`src/rtl/op_sel_stage.sv`:
```
// Purpose: selects one of NSRC operands by sel and registers it with its select code.
// Latency: one cycle from input acceptance to out/out_valid. Throughput is one beat per cycle.
// Backpressure: a 2-entry main+skid store absorbs a stall; in_ready drops only when both entries are full.
// Optional feature macro: OPSEL_ERR_EN. When defined, a bad select yields 0 and sets the sticky err flag.
module op_sel_stage #(
  parameter int WIDTH = 32,
  parameter int NSRC  = 4,
  parameter int SELW  = 2
) (
  input  logic                   clk,
  input  logic                   rst,
  input  logic                   in_valid,
  output logic                   in_ready,
  input  logic [SELW-1:0]        sel,
  input  logic [NSRC*WIDTH-1:0]  src,
  output logic                   out_valid,
  input  logic                   out_ready,
  output logic [WIDTH-1:0]       out,
  output logic [SELW-1:0]        out_sel,
  output logic                   err
);

  typedef enum logic [1:0] {
    ST_EMPTY = 2'd0,
    ST_ONE   = 2'd1,
    ST_FULL  = 2'd2
  } state_t;

  state_t            state;
  state_t            state_nxt;
  logic              in_ready_q;
  logic              accept;
  logic              load_main;
  logic              load_skid;
  logic              skid_to_main;
  logic [WIDTH-1:0]  sel_dat;
  logic [WIDTH-1:0]  main_dat;
  logic [SELW-1:0]   main_sel;
  logic [WIDTH-1:0]  skid_dat;
  logic [SELW-1:0]   skid_sel;

  // in_ready comes from a flop. Reset only masks it, so nothing is accepted while rst is high.
  assign in_ready  = in_ready_q & ~rst;
  assign accept    = in_valid & in_ready;
  // Output valid follows the stored state. It is masked during reset, so no beat hands off in that cycle.
  assign out_valid = (state != ST_EMPTY) & ~rst;
  assign out       = main_dat;
  assign out_sel   = main_sel;

  // Operand mux. An unmatched select falls through to the default value.
  always_comb begin
`ifdef OPSEL_ERR_EN
    sel_dat = '0;
`else
    sel_dat = src[WIDTH-1:0];
`endif
    for (int k = 0; k < NSRC; k++) begin
      if (sel == SELW'(k)) begin
        sel_dat = src[k*WIDTH +: WIDTH];
      end
    end
  end

  // Occupancy FSM. It also decides where an accepted beat is written.
  always_comb begin
    state_nxt    = state;
    load_main    = 1'b0;
    load_skid    = 1'b0;
    skid_to_main = 1'b0;
    case (state)
      ST_EMPTY: begin
        if (accept) begin
          state_nxt = ST_ONE;
          load_main = 1'b1;
        end
      end
      ST_ONE: begin
        if (accept && !out_ready) begin
          state_nxt = ST_FULL;
          load_skid = 1'b1;
        end else if (accept && out_ready) begin
          load_main = 1'b1;
        end else if (!accept && out_ready) begin
          state_nxt = ST_EMPTY;
        end
      end
      ST_FULL: begin
        // in_ready is low here, so only the drain toward main can occur.
        if (out_ready) begin
          state_nxt    = ST_ONE;
          skid_to_main = 1'b1;
        end
      end
      default: begin
        state_nxt = ST_EMPTY;
      end
    endcase
  end

  // State, ready flop and the two beat registers.
  always_ff @(posedge clk) begin
    if (rst) begin
      state      <= ST_EMPTY;
      in_ready_q <= 1'b1;
      main_dat   <= '0;
      main_sel   <= '0;
      skid_dat   <= '0;
      skid_sel   <= '0;
    end else begin
      state      <= state_nxt;
      in_ready_q <= (state_nxt != ST_FULL);
      if (load_main) begin
        main_dat <= sel_dat;
        main_sel <= sel;
      end else if (skid_to_main) begin
        main_dat <= skid_dat;
        main_sel <= skid_sel;
      end
      if (load_skid) begin
        skid_dat <= sel_dat;
        skid_sel <= sel;
      end
    end
  end

`ifdef OPSEL_ERR_EN
  localparam logic [SELW:0] NSRC_W = (SELW+1)'(NSRC);
  logic bad_sel;
  logic err_q;

  assign bad_sel = ({1'b0, sel} >= NSRC_W);
  assign err     = err_q;

  // Sticky flag: set by any accepted beat that has a bad select. Only rst clears it.
  always_ff @(posedge clk) begin
    if (rst) begin
      err_q <= 1'b0;
    end else if (accept && bad_sel) begin
      err_q <= 1'b1;
    end
  end
`else
  assign err = 1'b0;
`endif

endmodule
```
`config.mk`:
```
export PLATFORM = asap7
export DESIGN_NAME = op_sel_stage
export DESIGN_NICKNAME = d
export VERILOG_FILES = /design/src/rtl/op_sel_stage.sv
export SDC_FILE = /design/constraint.sdc
export NUM_CORES = 1
export LEC_CHECK = 0
export ABC_CLOCK_PERIOD_IN_PS = 250
export BUFFER_PORTS_ARGS = -buffer_cell BUFx2_ASAP7_75t_R
export CAP_MARGIN = 10
export CORE_UTILIZATION = 48
export CORNER = TC
export DETAILED_ROUTE_END_ITERATION = 6
export GPL_ROUTABILITY_DRIVEN = 0
export PLACE_DENSITY = 0.79
export SLEW_MARGIN = 20
export SYNTH_ARGS = -nofsm -noshare
export SYNTH_HDL_FRONTEND = slang
export SYNTH_SLANG_ARGS = --single-unit
```
`constraint.sdc`:
```
# times in ps, capacitances in fF
create_clock -name clk -period 250 [get_ports clk]
set_clock_uncertainty 20 [all_clocks]
set_input_delay 50 -clock clk [delete_from_list [all_inputs] [get_ports clk]]
set_output_delay 50 -clock clk [all_outputs]
set_load 5 [all_outputs]
```
==> run metrics, run 1 <==
final setup fails 70; CTS H-Tree Depth 3; placed wire-length estimate between 1000 and 1500 um; Worst Slack Setup Final -36.2 ps; multi-input combinational cell area between 30 and 40 um^2; simple-gate share of the synthesized area 0.430; width of the die 14.0 um; hold-fix buffers at CTS 0; ys async rst share 0; vias per cell 6.69; Buf/Inv on CP 2; synthesized flop and latch total 71; Compound-Gate Fraction of Synth Area 0.136; crit path time final 286 ps; Syn Inst Count 607; Layout area overhead 28.1%; crit-path max cell delay just over 60 ps; post-route insts no fill 886; Worst-Skew Late Latency roughly 63 ps; Antenna Nets Post-Route 0; Max Slew Vio Count 0; Hold Path Class input port to register; vias in the first global route 5920; Post-Syn Nets 741; clk sinks 71; total of max-cap violations 0; final hold vios 0; gr usage total 0.104; largest net degree at the start of global routing 21; status finished, violations left; routed via count slightly below 6000; first-pass GRT wire length 2660 um; Mean Syn Cell Area roughly 0.11 um^2; DRC 0; area share of fa/ha/maj cells after synthesis 0; final worst path period share 1.14; diodes inserted 0; Leakage 82.0 nW; Max VDD drop 4640 uV; wire length per cell about 1.9 um; # port buffers approximately 170; main combinational cell family by area after synthesis simple AND/OR/NAND/NOR gates; CP Data Arrival Time 316 ps; Nets 927; Die H roughly 14 um; Ports 171; Num CTS Buffers 9; CORE AREA 142 um^2; Layout Utilization 0.626; first-pass detailed-route iteration total 4; sequential share of the synthesized area 0.297; crit-path cells BUFx3 > OR2x2 > OR4x2 > BUFx6f > OR3x1 > NAND2x2; power density cells ~10000 nW/um^2; area post-placement 85.0 um^2; headroom to the max-slew limit 0.833; register area 20.7 um^2; XOR/XNOR Fraction of Synth Area 0; Remaining Overflow, GRT 0; CTS tree done; RSZ-0062 raised after global routing yes; die area 197 um^2; Crit Path Category register to register; Worst setup SP type register; DR iter-0 viols around 170; commonest non-fill, non-tap cells in the layout BUFx2, OR3x1, INVx1, NAND2x1, DFFHQNx1; Routed WL 1670 um; worst slack, placed -15.5 ps; Critical Path Sink Type register; CTS Buffer Depth 2; Cell variety after synth 27; Initial Utilization 0.489; most common library cell in the layout ignoring fill and taps BUFx2; share of layout cells above drive strength 1 0.434; Reg clk slew, reported paths 23 ps; CP max stage cell OR4x2; Yosys warnings 1; Max Clk Rate around 3500 MHz; Rows 44; worst-margin pin slew 53.3 ps; Worst Path Required 280 ps; DP Cell Count 857; Fillers 735; failing checks negative setup slack; Tot Pwr 901 uW; top cell family by delay on the critical path simple AND/OR/NAND/NOR gates; clk root buf BUFx4; mapped cell area approximately 70 um^2; design area 89.2 um^2; ys flop type DFFHQNx1; Max FO, Critical Path 9
final cells by class:
class,count,area share
tap,88,0.0288
inverter,105,0.0516
clock buffer,16,0.0240
timing repair buffer,224,0.218
tie,1,0.000490
multi-input combinational,381,0.445
sequential,71,0.232
cell usage after synthesis (8+ instances only):
cell type  number  area (um^2)
AO32x1         11         1.28
BUFx2          35         2.55
BUFx6f          8         1.17
DFFHQNx1       71         20.7
INVx1         105         4.59
NAND2x1        93         8.14
NAND2x2        28         4.08
NAND3x1        23         3.69
NOR2x1         10        0.875
OA211x2        66         7.70
OR3x1         113         9.89
OR4x1          24         2.45
tightest hold or removal path, delay by kind of cell:
family | cells | cell delay (ps)
buffers and inverters | 2 | 47
AOI/OAI and AO/OA | 1 | 11
registers in the layout, summed over array words and instances, names as in the netlist:
| signal | count |
|---|---|
| skid_sel | 2 |
| skid_dat | 32 |
| out_sel | 2 |
| out | 32 |
| in_ready_q | 1 |
| state | 2 |
per-layer routing:
metal / GRT usage / routed length (um) / vias to the layer above
M7: 0 / 0 / -
M6: 0 / 0 / 0
M5: 0.0355 / 75 / 0
M4: 0.0386 / 218 / 92
M3: 0.215 / 795 / 418
M2: 0.217 / 577 / 3014
M1: - / - / 2401
what timing repair did:
| action | 4_1_cts | 5_1_grt |
|---|---|---|
| pin swaps | 18 | 12 |
| cloned | 10 | 0 |
| setup endpoints to repair | 58 | 72 |
| setup buffers | 3 | 1 |
| resized for setup | 34 | 4 |
kinds of logic (layout without fill, tap and decap cells):
| kind of cell | after synthesis | count (layout) |
|---|---|---|
| flops | 71 | 71 |
| buf+inv | 155 | 345 |
| compound gates | 82 | 82 |
| other cells | 1 | 1 |
| simple gates | 298 | 299 |
through the flow:
stage | hold slack (ps) | TNS (ps)
5_1_grt | 10.1 | -2256
6_report | 12.0 | -1884
3_5_place_dp | 41.2 | -607
4_1_cts | 9.92 | -1734
3_3_place_gp | 40.3 | -506
2_1_floorplan | 39.1 | -325
power breakdown:
| part | internal [mW] | total [mW] | switching [mW] |
|---|---|---|---|
| logic | 0.120 | 0.246 | 0.127 |
| clock network | 0.160 | 0.278 | 0.118 |
| registers | 0.364 | 0.377 | 0.0129 |
path summary, 6_finish.rpt:
path | cells past startpoint | startpoint | endpoint | slack (ps)
max | 6 | state[0]$_SDFF_PP0_ | skid_dat[19]$_SDFFE_PP0P_ | -36
min | 3 | rst | state[0]$_SDFF_PP0_ | 12
max reg2reg | 6 | state[0]$_SDFF_PP0_ | skid_dat[19]$_SDFFE_PP0P_ | -36
min reg2reg | 2 | skid_dat[0]$_SDFFE_PP0P_ | skid_dat[0]$_SDFFE_PP0P_ | 42
(Power assumes the default switching activity.)
==> inputs of run 2 (changes only) <==
- ABC_CLOCK_PERIOD_IN_PS: 250 -> 320
- CORE_UTILIZATION: 48 -> 53
- PLACE_DENSITY: 0.79 -> 0.83
- clock period: 250 -> 320 ps (I/O delays scaled with it)
==> run 2 against run 1 <==
The flow now finishes without violations. Setup slack improved by 60 ps. Sequential share of layout area rose by 1.6 points. Combinational power shrank 29%. Critical path type is now register to output port. Critical endpoint is now out_valid. Largest power group unchanged.
==> run metrics, run 2 (synthesis results as in run 1) <==
Nets 891; routed via count 5732; DR iter-0 viols 135; final hold vios 0; first-pass detailed-route iteration total 4; Worst setup SP type register; total of max-cap violations 0; status finished clean; power density cells 8070 nW/um^2; most common library cell in the layout ignoring fill and taps BUFx2; width of the die 13.5 um; Die H 13.5 um; Tot Pwr between 600 and 700 uW; Rows between 40 and 50; worst-margin pin slew 105 ps; TNS Setup 0 ps; share of layout cells above drive strength 1 0.399; Max VDD drop 3040 uV; worst hold slack between 30 and 40 ps; Max FO, Critical Path 6; # port buffers 169; vias per cell just under 7; Worst Path Required 236 ps; wire length per cell 1.85 um; Antenna Nets Post-Route 0; die area between 150 and 200 um^2; cts repair resizes 0; vias in the first global route 5607; Reg clk slew, reported paths roughly 21 ps; gr usage total 0.106; Crit Path Category register to output port; crit-path max cell delay 71 ps; DP Cell Count 830; final setup fails 0; crit path time final 296 ps; crit-path cells INVx1 > OA21x2 > BUFx2; setup bufs post-CTS 0; Leakage 71.6 nW; CP Data Arrival Time roughly 210 ps; Max Slew Vio Count 0; CTS H-Tree Depth 3; diodes inserted 0; Critical Path Sink Type output port; final worst path period share 0.925; CTS tree done; first-pass GRT wire length ~2500 um; Ports 171; post-route insts no fill 844; Num CTS Buffers 9; Worst-Skew Late Latency between 60 and 70 ps; Routed WL between 1500 and 2000 um; Initial Utilization 0.539; top cell family by delay on the critical path flip-flops; CTS Buffer Depth 2; CORE AREA 129 um^2; DRC 0; Buf/Inv on CP 2; Layout Utilization 0.647; clk sinks 71; Remaining Overflow, GRT 0; Max Clk Rate 3380 MHz; Fillers 661; RSZ-0062 raised after global routing no; Layout area overhead 20.0%; headroom to the max-slew limit 0.672; hold-fix buffers at CTS 0; Hold Path Class input port to register; clk root buf BUFx4; CP max stage cell DFFHQNx1; commonest non-fill, non-tap cells in the layout BUFx2, OR3x1, INVx1, NAND2x1, DFFHQNx1; placed wire-length estimate approximately 1200 um; largest net degree at the start of global routing 46
==> run 2: cell count changes in the layout (fill, tap and decap cells not counted), sizes merged <==
cell  before  now
AND2       2    1
BUF      240  202
INV      105  106
==> run 2: cell type report <==
type,count,area [um^2],share of cell area
clock buffers,13,1.88,0.0225
clock inverters,1,0.0729,0.000872
inverters,105,4.59,0.0549
multi-input cells,380,39.4,0.471
flip-flops and latches,71,20.7,0.248
well taps,84,2.45,0.0293
tie cells,1,0.0437,0.000523
repair buffers,189,14.4,0.173
==> run 2: path summary, 6_finish.rpt <==
kind / start / endpoint / slack [ps] / cells after the start
worst max-delay path: state[1]$_SDFF_PP0_ / out_valid / 24 / 3
worst min-delay path: rst / skid_dat[30]$_SDFFE_PP0P_ / 31 / 3
worst max register to register: state[0]$_SDFF_PP0_ / out[30]$_SDFFE_PP0P_ / 33 / 4
worst min register to register: skid_dat[31]$_SDFFE_PP0P_ / skid_dat[31]$_SDFFE_PP0P_ / 42 / 2
==> run 2: metal layers <==
metal / track usage / wire length, um / vias to the layer above
M2: 0.228 / 555 / 2908
M1: - / - / 2326
M7: 0 / 0 / -
M3: 0.206 / 727 / 405
M6: 0 / 0 / 0
M5: 0.0399 / 80 / 0
M4: 0.0468 / 195 / 93
==> run 2: power breakdown <==
part | internal (mW) | switching [mW] | total (mW)
Sequential | 0.285 | 0.0103 | 0.295
Clock | 0.115 | 0.0897 | 0.204
Combinational | 0.0805 | 0.0948 | 0.175
==> run 2: tightest hold or removal path: cells and delay by family <==
family / cells / cell delay (ps)
AND/OR/NAND/NOR: 2 / 29
buffers and inverters: 1 / 31
==> run 2: through the flow <==
stage               setup slack (ps)  instance area, um^2
finish                          24.1                 83.6
global route                    15.3                 83.6
CTS                             23.0                 83.6
detailed placement              20.5                 81.6
global placement                25.9                 81.6
floorplan                       57.7                 69.6
==> inputs of run 3 (changes only) <==
- ABC_CLOCK_PERIOD_IN_PS: 320 -> 372
- CORE_UTILIZATION: 53 -> 55
- PLACE_DENSITY: 0.83 -> 0.85
- clock period: 320 -> 372 ps (I/O delays scaled with it)
==> run 3 against run 2 <==
Clock power fell by 8%. Routed wire length down 0.83%. Register-to-register slack better by 42 ps. Setup slack gained 27 ps. Largest cell class unchanged. Design area barely moved. First-iteration DRC count down 16%.
==> run metrics, run 3 (synthesis results as in run 1) <==
Initial Utilization 0.563; hold-fix buffers at CTS 0; Critical Path Sink Type output port; multi-input combinational cell area about 39 um^2; gr usage total 0.108; # port buffers 169; width of the die 13.3 um; placed wire-length estimate 1180 um; DR WL M4 186 um; Rows 41; CTS Buffer Depth 2; DR iter-0 viols 113; routed via count 5689; final setup fails 0; Max FO, Critical Path 37; first-pass GRT wire length 2510 um; reg2reg end skid_dat[25]$_SDFFE_PP0P_; CTS H-Tree Depth 3; Worst Path Required 278 ps; diodes inserted 0; Num CTS Buffers 9; post-route insts no fill 839; vias in the first global route 5565; Worst Slack Setup Final 51.6 ps; DRC 0; Routed WL 1550 um; die area 176 um^2; cts repair resizes 0; Die H 13.3 um; worst hold slack about 40 ps; top layer used by detailed routing M5; Nets 886; most common library cell in the layout ignoring fill and taps BUFx2; area post-placement between 80 and 90 um^2; R2R setup slack 75 ps; DP Cell Count 823; Leakage 71.7 nW; R2R cell count 5; final worst path period share 0.861; CORE AREA 124 um^2; Ports 171; clk sinks 71; Remaining Overflow, GRT 0; final hold vios 0; Max Clk Rate 3120 MHz; crit path launch rst; clk root buf BUFx4; Max VDD drop 4920 uV; design area ~84 um^2; Antenna Nets Post-Route 0; Crit Path Category input port to output port; routed wl M3 719 um; first-pass detailed-route iteration total 4; M2 wire length around 560 um; vias per cell 6.78; Fillers between 600 and 700; Max Slew Vio Count 0; setup bufs post-CTS 0; FF-to-FF Start state[0]$_SDFF_PP0_; total of max-cap violations 0; Layout area overhead 20.0%; crit path to out_valid; worst slack, placed 43.0 ps; CP Data Arrival Time 226 ps; crit path time final between 300 and 400 ps; Worst-Skew Late Latency 62 ps; commonest non-fill, non-tap cells in the layout BUFx2, OR3x1, INVx1, NAND2x1, DFFHQNx1; Reg clk slew, reported paths approximately 23 ps; largest net degree at the start of global routing 46; headroom to the max-slew limit 0.611; TNS Setup 0 ps; status finished clean; CTS tree done; register area 20.7 um^2; worst-margin pin slew 125 ps; Hold Path Class input port to register; Worst setup SP type input port; power density cells about 7000 nW/um^2; share of layout cells above drive strength 1 0.396; wire length per cell roughly 1.8 um; RSZ-0062 raised after global routing no
## run 3: cell types whose count changed in the layout (fill, tap and decap cells not counted), sizes merged
cell and change:
BUF -4, INV +1
## run 3: layer usage
layer | global-route usage | vias up
M1 | - | 2318
M2 | 0.235 | 2866
M3 | 0.209 | 404
M4 | 0.0427 | 101
M5 | 0.0434 | 0
M6 | 0 | 0
M7 | 0 | -
## run 3: where the power goes
part,leakage [nW],internal (mW),switching [mW]
logic,53.0,0.0690,0.0811
registers,15.8,0.245,0.00892
clock network,2.88,0.105,0.0827
## run 3: worst min path at each step
| stage | startpoint | endpoint | slack, ps | cells after the start |
|---|---|---|---|---|
| 6_report | out_ready | state[1]$_SDFF_PP0_ | 39 | 4 |
| 5_1_grt | out_ready | state[1]$_SDFF_PP0_ | 40 | 4 |
| 4_1_cts | out_ready | state[1]$_SDFF_PP0_ | 38 | 4 |
| 3_5_place_dp | skid_dat[31]$_SDFFE_PP0P_ | skid_dat[31]$_SDFFE_PP0P_ | 41 | 2 |
| 3_3_place_gp | skid_dat[1]$_SDFFE_PP0P_ | skid_dat[1]$_SDFFE_PP0P_ | 40 | 2 |
| 2_1_floorplan | skid_dat[0]$_SDFFE_PP0P_ | skid_dat[0]$_SDFFE_PP0P_ | 39 | 2 |
## run 3: cell type report
| cell class | instances | area share |
|---|---|---|
| clock buffer | 14 | 0.0239 |
| clock inverter | 2 | 0.00209 |
| timing repair buffer | 184 | 0.170 |
| inverter | 105 | 0.0550 |
| tap | 82 | 0.0286 |
| multi-input combinational | 380 | 0.472 |
| sequential | 71 | 0.248 |
| tie | 1 | 0.000524 |
## run 3: worst max-delay path, cell delays in order
cell and delay (ps):
BUFx2 23, BUFx6f 31, INVx1 32, OA21x2 28, BUFx2 27
## run 3: stage by stage
step           utilization  total power [mW]
2_1_floorplan            -             0.370
3_5_place_dp         0.658             0.413
6_report             0.675             0.592
4_1_cts              0.675             0.592
3_3_place_gp         0.658             0.411
5_1_grt              0.675             0.608
